**src/rtl/instruction_fetch_if.sv**
```systemverilog
// Fetch-stage bus bundle: synchronous instruction-memory port plus the
// valid/ready hand-off to decode. master = fetch stage, slave = memory/decode side.
interface instruction_fetch_if;
  logic        imem_en;
  logic [31:0] imem_addr;
  logic [31:0] imem_rdata;
  logic [31:0] instruction;
  logic [31:0] pc_plus4;
  logic        valid_out;
  logic        ready_in;

  modport master (
    output imem_en, imem_addr, instruction, pc_plus4, valid_out,
    input  imem_rdata, ready_in
  );

  modport slave (
    input  imem_en, imem_addr, instruction, pc_plus4, valid_out,
    output imem_rdata, ready_in
  );
endinterface

```
**src/rtl/instruction_fetch.sv**
```systemverilog
// MIPS32 instruction fetch: PC, 1-cycle-latency imem requests, out register with
// one-entry skid, branch/jump redirect. IFETCH_PERF_EN adds stall/redirect counters.
module instruction_fetch #(
  parameter logic [31:0] RESET_PC = 32'h0000_0000
) (
  input  logic                clk,
  input  logic                reset,
  instruction_fetch_if.master bus,
  input  logic                branch_taken,
  input  logic [15:0]         branch_imm,
  input  logic                jump,
  input  logic [25:0]         jump_addr,
  input  logic [31:0]         redirect_pc4
`ifdef IFETCH_PERF_EN
  ,
  output logic [31:0]         stall_cycles,
  output logic [31:0]         redirect_count
`endif
);

  typedef enum logic [1:0] {
    BOOT = 2'd0,
    RUN  = 2'd1,
    HELD = 2'd2
  } state_e;

  state_e      state_q, state_d;
  logic [31:0] pc_q, pc_d;
  logic        inflight_q, inflight_d;
  logic [31:0] instr_q, instr_d;
  logic [31:0] pc4_q, pc4_d;
  logic        valid_q, valid_d;
  logic [31:0] skid_word_q, skid_word_d;
  logic [31:0] skid_pc4_q, skid_pc4_d;
  logic        skid_full_q, skid_full_d;

  logic        redirect_s;
  logic        req_s;
  logic        accept_s;
  logic        out_free_s;
  logic        stall_s;
  logic [31:0] target_s;

  // Redirect target and request/accept qualifiers
  always_comb begin
    redirect_s = branch_taken || jump;
    if (jump) begin
      target_s = {redirect_pc4[31:28], jump_addr, 2'b00};
    end else begin
      target_s = redirect_pc4 + {{14{branch_imm[15]}}, branch_imm, 2'b00};
    end
    req_s      = !reset && !skid_full_q && !(valid_q && !bus.ready_in && inflight_q);
    accept_s   = valid_q && bus.ready_in;
    out_free_s = !valid_q || accept_s;
    stall_s    = valid_q && !bus.ready_in;
  end

  // PC, out register and skid next-state; pc_q is always the returning word's PC+4
  always_comb begin
    pc_d        = pc_q;
    inflight_d  = inflight_q;
    instr_d     = instr_q;
    pc4_d       = pc4_q;
    valid_d     = valid_q;
    skid_word_d = skid_word_q;
    skid_pc4_d  = skid_pc4_q;
    skid_full_d = skid_full_q;
    if (redirect_s) begin
      pc_d        = target_s;
      valid_d     = 1'b0;
      skid_full_d = 1'b0;
      inflight_d  = 1'b0;
    end else begin
      if (req_s) begin
        pc_d = pc_q + 32'd4;
      end else begin
        pc_d = pc_q;
      end
      inflight_d = req_s;
      if (out_free_s) begin
        if (skid_full_q) begin
          instr_d     = skid_word_q;
          pc4_d       = skid_pc4_q;
          valid_d     = 1'b1;
          skid_full_d = inflight_q;
          if (inflight_q) begin
            skid_word_d = bus.imem_rdata;
            skid_pc4_d  = pc_q;
          end else begin
            skid_word_d = skid_word_q;
            skid_pc4_d  = skid_pc4_q;
          end
        end else if (inflight_q) begin
          instr_d = bus.imem_rdata;
          pc4_d   = pc_q;
          valid_d = 1'b1;
        end else begin
          valid_d = 1'b0;
        end
      end else if (inflight_q) begin
        skid_word_d = bus.imem_rdata;
        skid_pc4_d  = pc_q;
        skid_full_d = 1'b1;
      end else begin
        skid_full_d = skid_full_q;
      end
    end
  end

  // Fetch sequencing state
  always_comb begin
    state_d = state_q;
    if (redirect_s) begin
      state_d = RUN;
    end else begin
      case (state_q)
        BOOT: begin
          if (req_s) state_d = RUN;
          else       state_d = BOOT;
        end
        RUN: begin
          if (stall_s) state_d = HELD;
          else         state_d = RUN;
        end
        HELD: begin
          if (bus.ready_in) state_d = RUN;
          else              state_d = HELD;
        end
        default: state_d = BOOT;
      endcase
    end
  end

  always_ff @(posedge clk) begin
    if (reset) begin
      state_q     <= BOOT;
      pc_q        <= RESET_PC;
      inflight_q  <= 1'b0;
      instr_q     <= 32'h0000_0000;
      pc4_q       <= 32'h0000_0000;
      valid_q     <= 1'b0;
      skid_word_q <= 32'h0000_0000;
      skid_pc4_q  <= 32'h0000_0000;
      skid_full_q <= 1'b0;
    end else begin
      state_q     <= state_d;
      pc_q        <= pc_d;
      inflight_q  <= inflight_d;
      instr_q     <= instr_d;
      pc4_q       <= pc4_d;
      valid_q     <= valid_d;
      skid_word_q <= skid_word_d;
      skid_pc4_q  <= skid_pc4_d;
      skid_full_q <= skid_full_d;
    end
  end

  assign bus.imem_en     = req_s;
  assign bus.imem_addr   = pc_q;
  assign bus.instruction = instr_q;
  assign bus.pc_plus4    = pc4_q;
  assign bus.valid_out   = valid_q;

`ifdef IFETCH_PERF_EN
  logic [31:0] stall_cnt_q, stall_cnt_d;
  logic [31:0] redir_cnt_q, redir_cnt_d;

  // Saturating performance counters
  always_comb begin
    if (stall_s && (stall_cnt_q != 32'hFFFF_FFFF)) begin
      stall_cnt_d = stall_cnt_q + 32'd1;
    end else begin
      stall_cnt_d = stall_cnt_q;
    end
    if (redirect_s && (redir_cnt_q != 32'hFFFF_FFFF)) begin
      redir_cnt_d = redir_cnt_q + 32'd1;
    end else begin
      redir_cnt_d = redir_cnt_q;
    end
  end

  always_ff @(posedge clk) begin
    if (reset) begin
      stall_cnt_q <= 32'h0000_0000;
      redir_cnt_q <= 32'h0000_0000;
    end else begin
      stall_cnt_q <= stall_cnt_d;
      redir_cnt_q <= redir_cnt_d;
    end
  end

  assign stall_cycles   = stall_cnt_q;
  assign redirect_count = redir_cnt_q;
`endif

endmodule

```
**src/flat_wrapper.sv**
```systemverilog
// flat-port wrapper written by rule: the top's interface ports become plain ports
module instruction_fetch_flat 
#(
  parameter logic [31:0] RESET_PC = 32'h0000_0000
)
  (clk, reset, branch_taken, branch_imm, jump, jump_addr, redirect_pc4, bus_imem_en, bus_imem_addr, bus_instruction, bus_pc_plus4, bus_valid_out, bus_imem_rdata, bus_ready_in);
  instruction_fetch_if bus_i ();
  input  logic clk;
  input  logic reset;
  input  logic branch_taken;
  input  logic [15:0] branch_imm;
  input  logic jump;
  input  logic [25:0] jump_addr;
  input  logic [31:0] redirect_pc4;
  output wire logic [$bits(bus_i.imem_en)-1:0] bus_imem_en;
  output wire logic [$bits(bus_i.imem_addr)-1:0] bus_imem_addr;
  output wire logic [$bits(bus_i.instruction)-1:0] bus_instruction;
  output wire logic [$bits(bus_i.pc_plus4)-1:0] bus_pc_plus4;
  output wire logic [$bits(bus_i.valid_out)-1:0] bus_valid_out;
  input wire logic [$bits(bus_i.imem_rdata)-1:0] bus_imem_rdata;
  input wire logic [$bits(bus_i.ready_in)-1:0] bus_ready_in;
  assign bus_imem_en = bus_i.imem_en;
  assign bus_imem_addr = bus_i.imem_addr;
  assign bus_instruction = bus_i.instruction;
  assign bus_pc_plus4 = bus_i.pc_plus4;
  assign bus_valid_out = bus_i.valid_out;
  assign bus_i.imem_rdata = bus_imem_rdata;
  assign bus_i.ready_in = bus_ready_in;
  instruction_fetch #(.RESET_PC(RESET_PC)) u_core (.clk(clk), .reset(reset), .bus(bus_i), .branch_taken(branch_taken), .branch_imm(branch_imm), .jump(jump), .jump_addr(jump_addr), .redirect_pc4(redirect_pc4));
endmodule
```
**config.mk**
```make
export PLATFORM = ihp-sg13g2
export DESIGN_NAME = instruction_fetch_flat
export DESIGN_NICKNAME = d
export VERILOG_FILES = /design/src/rtl/instruction_fetch_if.sv /design/src/rtl/instruction_fetch.sv /design/src/flat_wrapper.sv
export SDC_FILE = /design/constraint.sdc
export NUM_CORES = 1
export LEC_CHECK = 0
export BUFFER_PORTS_ARGS = -buffer_cell sg13g2_buf_2
export CORE_UTILIZATION = 33
export CTS_CLUSTER_DIAMETER = 150
export DETAILED_ROUTE_END_ITERATION = 8
export PLACE_DENSITY_LB_ADDON = 0.1
export SYNTH_ARGS = -nofsm -noshare
export SYNTH_HDL_FRONTEND = slang
export SYNTH_SLANG_ARGS = --single-unit
```
**constraint.sdc**
```tcl
create_clock -name clk -period 2.35 [get_ports clk]
set_clock_uncertainty 0.2 [all_clocks]
set_input_delay 0.1175 -clock clk [delete_from_list [all_inputs] [get_ports clk]]
set_output_delay 0.1175 -clock clk [all_outputs]
set_load 0.02 [all_outputs]
```
==> results.yml, run 1 <==
critical_path:
  worstSetupStartpointType: "input pin"
  ff2ff_setup_slack_ps: 200
  r2r-end: "u_core.bus.imem_addr[31]$_SDFFE_PP0P_"
  worstReg2RegStart: "u_core.bus.imem_addr[5]$_SDFFE_PP0P_"
  critical_path_class: "input pin to flop"
  worstPathMaxFanout: 8
  r2r_cells: 10
  cp.required_ps: 2380
  crit_path_end_kind: "flop"
  worstPathArrival_ps: 2240
synthesis:
  synth_top_area_cell: "dfrbpq_1"
  yosys_warnings: 1
  syn_inst: 1294
  synth.top_cells.by_area: "dfrbpq_1, nand2_1, a21oi_1, o21ai_1, nor2_1"
  synth_area_um2: 18340
  yosysUniqueCellTypes: 34
  synth.yosys.seq_area_share_pct: 43.53
  netlist.area_leader.share_pct: 43.53
  synth.ff_latch_count: 163
  avgSynthCellArea_um2: 14.18
sta:
  fin_hold_ws_ps: 20.44
  slew_headroom_pct: 77.05
  worst_pin_slew_ps: 575.5
  drv_fanout: 1
  fin_crit_ps: 2219
  fin_ws_ps: 131.2
  fin_crit_sh_pct: 94.42
  finalHoldViolations: 0
  fmax_mhz: 450.7
  report.final.slew_viol_count: 0
  setup_viol: 0
  fin_setup_tns_ps: 0
  rsz0062_at_grt: "no"
routing:
  wirelength_mm: 46.63
  vias: 10050
  drc_errors: 0
  dr.first_iter.drc_count: 390
  wl_per_cell_um: 25.16
  ant_nets: 0
  drt-vias-per-instance: 5.424
  drt_first_pass_iters: 5
floorplanning:
  rows: 62
  dieArea_um2: 73320
  initial_core_util_pct: 33.28
  tap-cell-count: 0
  die_y_um: 270.8
  coreArea_um2: 55120
  chipWidth_um: 270.8
  boundaryPins: 209
clock_tree:
  htreeDepth: 5
  cts_tree: "done"
  cts.sinks: 163
  clk_pin_slew_ps: 30
  worstSkewPairLatency_ps: 370
  clockBufferDepth: 3
  root_buffer: "buf_8"
  numCtsBuffers: 49
finish:
  final_area_um2: 24860
  drive_gt1_share_pct: 15.49
  fin_util_pct: 45.10
  syn_to_final_growth_pct: 35.52
  antenna_cells: 0
  multi_input_area_um2: 9210
  layout.cells.non_filler: 1853
  final-seq-area_um2: 7987
  nFillCells: 3477
  fin_nets: 1963
placement:
  place_area_um2: 21480
  port_buffers: 208
  gp_congestion: 0.5387
  place_hpwl_mm: 36.97
  dp_cells: 1687
  dp_slack_ps: 220.3
grt:
  grt_antenna_before_repair: 0
  overflow: 0
  grt_usage_pct: 8.326
  grt_max_degree: 17
  first_global_vias: 10540
  grt_pass1_wl_mm: 71.01
pwr:
  powerDensity_nw_per_um2: 307.7
  total_power_mw: 7.650
  power_leakage_nw: 2012
  ir_drop_v: 0.007629
outcome:
  status: "finished, violations left"
  violations: "fanout limit"
run:
  drv_cap: 0
hold_path:
  hold_end: "u_core.bus.imem_addr[10]$_SDFFE_PP0P_"
  min-delay-start: "branch_imm[8]"
  hold-path-cell-count: 6
  hold_class: "input pin to flop"
==> layer usage <==
layer | GRT usage (%) | vias up | wire length (µm)
Metal3 | 14.31 | 110 | 21890
Metal1 | - | 5457 | -
Metal4 | 0.07629 | 0 | 749
Metal5 | 0 | - | 0
Metal2 | 19.37 | 4484 | 23990
==> final cells by class <==
cell class	count	area share (%)
clock buffers	49	6.051
clock inverters	3	0.06569
inverters	25	0.5474
multi-input cells	991	37.05
flip-flops and latches	163	32.13
tie cells	163	4.759
repair buffers	459	19.40
==> cells by family after synthesis <==
logic type | synth area share, %
AND/OR/NAND/NOR | 26.62
buffers and inverters | 6.281
multiplexers | 1.335
flip-flops | 43.53
AO/OA/AOI/OAI | 17.76
other | 0.03957
XOR/XNOR | 4.431
==> Yosys cell counts, drive strengths merged <==
master and instances:
and3 10, nand2 232, a221oi 20, a22oi 15, nor2b 66, o21ai 115, inv 25, a21o 15
or2 14, or4 3, nand3b 4, xor2 19, nor3 26, a21oi 172, dfrbpq 163, nor4 8
nand4 17, xnor2 37, and4 14, tiehi 1, or3 4, mux2 13, nand2b 12, nor2 134
buf 114, and2 19, nand3 22
==> worst max-delay path: stages <==
cell and delay [ps]:
dlygate4sd3_1 340, buf_2 100, inv_1 40, a21o_1 110, a21oi_1 140, o21ai_1 170
a21oi_2 170, buf_1 220, mux2_1 210, xnor2_1 90, dlygate4sd3_1 380, a221oi_1 160
==> flip-flops by register name, summed over array words and instances (netlist names) <==
register / count
u_core.skid_full_q: 1
u_core.bus.valid_out: 1
u_core.skid_word_q: 32
u_core.bus.pc_plus4: 32
u_core.inflight_q: 1
u_core.bus.instruction: 32
u_core.bus.imem_addr: 32
u_core.skid_pc4_q: 32
==> worst max-delay path by stage <==
stage / startpoint / to / slack, ps
floorplan: u_core.bus.imem_addr[4]$_SDFFE_PP0P_ / u_core.bus.imem_addr[31]$_SDFFE_PP0P_ / 490
global placement: u_core.bus.imem_addr[5]$_SDFFE_PP0P_ / u_core.bus.imem_addr[29]$_SDFFE_PP0P_ / 250
detailed placement: redirect_pc4[4] / u_core.bus.imem_addr[16]$_SDFFE_PP0P_ / 220
CTS: u_core.bus.valid_out$_SDFFE_PP0P_ / u_core.bus.imem_addr[7]$_SDFFE_PP0P_ / 10
global route: u_core.bus.imem_addr[5]$_SDFFE_PP0P_ / u_core.bus.imem_addr[31]$_SDFFE_PP0P_ / 30
finish: branch_imm[12] / u_core.bus.imem_addr[18]$_SDFFE_PP0P_ / 130
==> report_power, final <==
part | total (mW) | internal [mW] | switching [mW]
combinational | 0.791 | 0.376 | 0.414
sequential | 3.89 | 3.84 | 0.0491
clock | 2.97 | 2.02 | 0.947
==> timing repair <==
item                                    CTS  global route
gates resized for setup                   0             5
endpoints found under the setup margin    0             8
setup buffers                             0             2
hold buffers                            112             0
hold endpoints to repair                103             0
==> cell usage in the layout (no fill, tap or decap), drive strengths merged, types with 14 or more instances in the layout <==
master	instances
xnor2	37
o21ai	115
a21oi	172
dfrbpq	163
nor2b	66
inv	28
nand3	22
or2	14
nand2	232
tiehi	163
nor2	134
xor2	19
a22oi	15
and2	19
nand4	17
buf	396
dlygate4sd3	112
a21o	15
and4	14
nor3	26
a221oi	20
Note: power is estimated with default switching activity, not from simulation.
==> run 2, diff against run 1 <==
==> constraint.sdc (replaced) <==
create_clock -name clk -period 2.35 [get_ports clk]
set_clock_uncertainty 0.2 [all_clocks]
set_input_delay 0.235 -clock clk [delete_from_list [all_inputs] [get_ports clk]]
set_output_delay 0.235 -clock clk [all_outputs]
set_load 0.02 [all_outputs]
==> run 2 against run 1 <==
Against the previous run:
- design area decreased by 2.4%
- highest routed layer unchanged
- count of clock-buffer cells in the layout unchanged
- non-clock buffer count decreased by 26
- clock power about the same
- the flow still finishes with violations (fanout limit)
- register-to-register slack got worse by 70 ps
- via count decreased by 0.88%
==> results.yml, run 2 (synthesis gave the netlist of run 1 again) <==
floorplanning:
  rows: 62
  coreArea_um2: 55120
  tap-cell-count: 0
  chipWidth_um: 270.8
  initial_core_util_pct: 33.28
  boundaryPins: 209
  die_y_um: 270.8
  dieArea_um2: 73320
clock_tree:
  numCtsBuffers: 49
  htreeDepth: 5
  cts_tree: "done"
  root_buffer: "buf_8"
  clockBufferDepth: 3
  worstSkewPairLatency_ps: 370
  cts.sinks: 163
  clk_pin_slew_ps: 30
finish:
  multi_input_area_um2: 9206
  final-seq-area_um2: 7985
  antenna_cells: 0
  nFillCells: 3551
  layout_commonest_cell: "nand2_1"
  fin_nets: 1937
  layout.cells.non_filler: 1827
  syn_to_final_growth_pct: 32.22
  drive_gt1_share_pct: 15.33
  layout_common_cells: "nand2_1, buf_2, a21oi_1"
  final_area_um2: 24250
sta:
  setup_viol: 0
  report.final.slew_viol_count: 0
  finalHoldViolations: 0
  fmax_mhz: 449.7
  fin_crit_sh_pct: 94.63
  slew_headroom_pct: 86.33
  fin_setup_tns_ps: 0
  fin_crit_ps: 2224
  worst_pin_slew_ps: 342.7
  fin_ws_ps: 126.3
  rsz0062_at_grt: "no"
  drv_fanout: 1
critical_path:
  cp_cell_sequence: "nand4_1, or4_1, nor4_2, buf_2, and3_1, nand2_1, xnor2_1, a22oi_1, o21ai_1, dlygate4sd3_1"
  worstPathArrival_ps: 2280
  cp.required_ps: 2400
  r2r_cells: 10
  cpMaxStageDelayCell: "dlygate4sd3_1"
  worstSetupStartpointType: "flop"
  crit_path_end_kind: "flop"
  critical_path_class: "flop to flop"
  worstPathMaxFanout: 6
  cpPeakStageDelay_ps: 380
pwr:
  powerDensity_nw_per_um2: 313.0
  ir_drop_v: 0.006034
  power_leakage_nw: 2029
  total_power_mw: 7.592
routing:
  drt-vias-per-instance: 5.453
  vias: 9963
  wirelength_mm: 45.91
  drc_errors: 0
  wl_per_cell_um: 25.13
  drt_first_pass_iters: 4
  ant_nets: 0
  dr.first_iter.drc_count: 420
placement:
  dp_cells: 1697
  dp_slack_ps: 46.44
  gp_congestion: 0.5387
  place_area_um2: 21480
  port_buffers: 208
  place_hpwl_mm: 36.66
outcome:
  status: "finished, violations left"
  violations: "fanout limit"
grt:
  grt_pass1_wl_mm: 69.93
  grt_antenna_before_repair: 0
  grt_max_degree: 17
  first_global_vias: 10560
  overflow: 0
  grt_usage_pct: 8.193
hold_path:
  hold_class: "input pin to flop"
  hold-path-cell-count: 5
run:
  drv_cap: 0
-- run 2: changes by cell type in the layout (fill, tap and decap cells not counted), sizes merged --
cell / before / now
buf: 396 / 408
dlygate4sd3: 112 / 74
-- run 2: worst max-delay path, delay by kind of cell, from the launching register on --
kind / cells / cell delay, ps
and+or+nand+nor: 5 / 840
DFF: 1 / 290
AOI/OAI and AO/OA: 2 / 150
xor gates and xnor gates: 1 / 110
buffers and inverters: 2 / 530
-- run 2: worst paths after layout --
path | startpoint | end | slack (ps)
setup / recovery | u_core.bus.imem_addr[19]$_SDFFE_PP0P_ | u_core.bus.imem_addr[26]$_SDFFE_PP0P_ | 130
hold / removal | jump_addr[22] | u_core.bus.imem_addr[24]$_SDFFE_PP0P_ | 30
setup reg to reg | u_core.bus.imem_addr[19]$_SDFFE_PP0P_ | u_core.bus.imem_addr[26]$_SDFFE_PP0P_ | 130
hold reg to reg | u_core.skid_word_q[5]$_SDFFE_PP0P_ | u_core.skid_word_q[5]$_SDFFE_PP0P_ | 90
-- run 2: per-layer routing --
metal | vias up | part of all wire [%] | track usage (%) | routed length (µm)
Metal5 | - | 0 | 0 | 0
Metal4 | 0 | 1.5 | 0.1526 | 687
Metal3 | 98 | 47 | 14.05 | 21600
Metal2 | 4455 | 51 | 19.01 | 23620
Metal1 | 5410 | - | - | -
-- run 2: metrics by stage --
stage	hold WS, ps	util, %
after floorplan	78.25	-
after global placement	86.32	38.97
after detailed placement	90.33	38.97
after CTS	4.772	43.92
after global routing	28.25	44.00
final	33.16	44.00
-- run 2: what timing repair did --
action	CTS	global route
endpoints found under the hold margin	95	0
setup buffers	0	4
hold buffers	74	0
setup endpoints to repair	0	4
gates resized for setup	0	2
-- run 2: area by class of cell --
class,count,area share [%]
Multi-Input combinational cell,991,37.96
Sequential cell,163,32.92
Tie cell,163,4.878
Clock inverter,3,0.06733
Timing Repair Buffer,433,17.40
Inverter,25,0.5686
Clock buffer,49,6.202
-- run 2: where the power goes --
part	switching (mW)	internal [mW]
clock network	0.941	2.02
registers	0.0461	3.84
logic	0.410	0.332
total	1.40	6.19
==> run 3, diff against run 2 <==
--- a/config.mk
+++ b/config.mk
@@ -10,6 +10,7 @@
 export CTS_CLUSTER_DIAMETER = 150
 export DETAILED_ROUTE_END_ITERATION = 8
 export PLACE_DENSITY_LB_ADDON = 0.1
+export SETUP_SLACK_MARGIN = 0.5
 export SYNTH_ARGS = -nofsm -noshare
 export SYNTH_HDL_FRONTEND = slang
 export SYNTH_SLANG_ARGS = --single-unit
==> run 3 against run 2 <==
Against the previous run:
- clock power is essentially flat
- combinational power shrank 0.5%
- sequential cell count is the same
- final cell count grew 0.55%
- critical endpoint is now u_core.bus.imem_addr[24]$_SDFFE_PP0P_
- power grew 0.29%
- routed wire length grew 0.41%
- largest power group unchanged
- highest routed layer unchanged
- global-route usage is essentially flat
- the run still ends with fanout limit unresolved
==> results.yml, run 3 (synthesis gave the netlist of run 1 again) <==
sta:
  fmax_mhz: 553.0
  fin_setup_tns_ps: 0
  fin_crit_ps: 1808
  finalHoldViolations: 0
  drv_fanout: 1
  report.final.slew_viol_count: 0
  worst_pin_slew_ps: 306.4
  slew_headroom_pct: 87.78
  fin_hold_ws_ps: 27.82
  rsz0062_at_grt: "yes"
  setup_viol: 0
  fin_crit_sh_pct: 76.95
pwr:
  comb_power_share_pct: 9.7
  ir_drop_v: 0.01492
  power_leakage_nw: 2022
  powerDensity_nw_per_um2: 312.2
  p_clk_share_pct: 39.3
  swShare_pct: 18.64
  total_power_mw: 7.613
  intPower_mw: 6.193
  seq_power_share_pct: 51.1
  p_sw_mw: 1.419
grt:
  first_global_vias: 10420
  grt_max_degree: 17
  grt_antenna_before_repair: 0
  overflow: 0
  grt_pass1_wl_mm: 70.11
  grt_usage_pct: 8.196
placement:
  place_area_um2: 21410
  port_buffers: 208
  gp_congestion: 0.5437
  place_hpwl_mm: 36.72
routing:
  ant_nets: 0
  wl_per_cell_um: 25.09
  drt-vias-per-instance: 5.463
  wl_metal4_um: 796
  wirelength_metal2_mm: 23.62
  dr.first_iter.drc_count: 439
  wirelength_mm: 46.10
  dr_wl_metal3_mm: 21.68
  drc_errors: 0
  drt_first_pass_iters: 5
  vias: 10040
  top_layer_used: "Metal4"
critical_path:
  worstPathArrival_ps: 1840
  worstSetupStartpointType: "input pin"
  cp.required_ps: 2390
  cp_cell_sequence: "dlygate4sd3_1, buf_4, a22oi_1, or2_1, and3_1, a21oi_2, buf_1, or4_1, nand3_1, a21oi_1, a221oi_1"
  crit_family: "buffers and inverters"
  crit_buf_inv: 3
  worstPathMaxFanout: 8
  crit_path_end_kind: "flop"
  ff2ff_setup_slack_ps: 590
  cpMaxStageDelayCell: "dlygate4sd3_1"
  critical_path_class: "input pin to flop"
  cpPeakStageDelay_ps: 360
clock_tree:
  cts_tree: "done"
  worstSkewPairLatency_ps: 380
  clk_pin_slew_ps: 30
  numCtsBuffers: 49
  htreeDepth: 5
  cts.sinks: 163
  root_buffer: "buf_8"
  clockBufferDepth: 3
hold_path:
  hold_class: "input pin to flop"
finish:
  nFillCells: 3528
  drive_gt1_share_pct: 16.71
  fin_nets: 1947
  final_area_um2: 24390
  layout_common_cells: "nand2_1, buf_2, a21oi_1"
  syn_to_final_growth_pct: 32.96
  antenna_cells: 0
  layout_commonest_cell: "nand2_1"
floorplanning:
  chipWidth_um: 270.8
  die_y_um: 270.8
  rows: 62
  boundaryPins: 209
  initial_core_util_pct: 33.28
  coreArea_um2: 55120
  tap-cell-count: 0
  dieArea_um2: 73320
outcome:
  status: "finished, violations left"
  violations: "fanout limit"
run:
  drv_cap: 0
run 3: final cells by class:
cell class                 instances  area [µm²]  area share (%)
clock buffer                      49        1504           6.167
clock inverter                     3       16.33         0.06695
inverter                          25       137.9          0.5654
multi-input combinational        991        9226           37.83
sequential                       163        7996           32.79
tie                              163        1183           4.850
timing repair buffer             443        4326           17.74
run 3: power by group through the flow:
stage | Clock [mW] | Sequential [mW] | Combinational, mW
after floorplan | 0 | 3.94 | 0.396
after global placement | 0 | 3.92 | 0.650
after detailed placement | 0 | 3.92 | 0.649
after CTS | 3.04 | 3.89 | 0.729
after global routing | 3.17 | 3.89 | 0.822
final | 2.99 | 3.89 | 0.738
run 3: timing repair:
item                                    CTS  global route
hold endpoints to repair                 98             0
hold buffers                             73             0
endpoints found under the setup margin   16            55
setup buffers                             6            18
resized for setup                         6            18
pin swaps                                 6            13
run 3: layer usage:
metal	vias up	GRT usage [%]
Metal4	0	0
Metal2	4502	19.12
Metal3	112	14.10
Metal1	5422	-
Metal5	-	0
run 3: per-stage QoR:
step | std cells | worst slack [ps] | util, %
2_1_floorplan | 1456 | 442.6 | -
3_3_place_gp | 1688 | 187.2 | 38.84
3_5_place_dp | 1688 | 189.1 | 38.84
4_1_cts | 1819 | 506.3 | 43.88
5_1_grt | 1837 | 436.4 | 44.25
6_report | 1837 | 541.6 | 44.25
run 3: path summary, 6_finish.rpt:
path              cells past startpoint                               endpoint                                 start
setup reg to reg                     11  u_core.bus.imem_addr[20]$_SDFFE_PP0P_  u_core.bus.imem_addr[4]$_SDFFE_PP0P_
setup / recovery                     11  u_core.bus.imem_addr[24]$_SDFFE_PP0P_                      redirect_pc4[15]
hold reg to reg                       2      u_core.skid_pc4_q[9]$_SDFFE_PP0P_     u_core.skid_pc4_q[9]$_SDFFE_PP0P_
hold / removal                        4  u_core.bus.imem_addr[21]$_SDFFE_PP0P_                      redirect_pc4[21]
run 3: tightest hold or removal path, delay by kind of cell:
kind	cells	cell delay, ps
buffers and inverters	2	170
XOR/XNOR	1	100
AO/OA/AOI/OAI	1	60
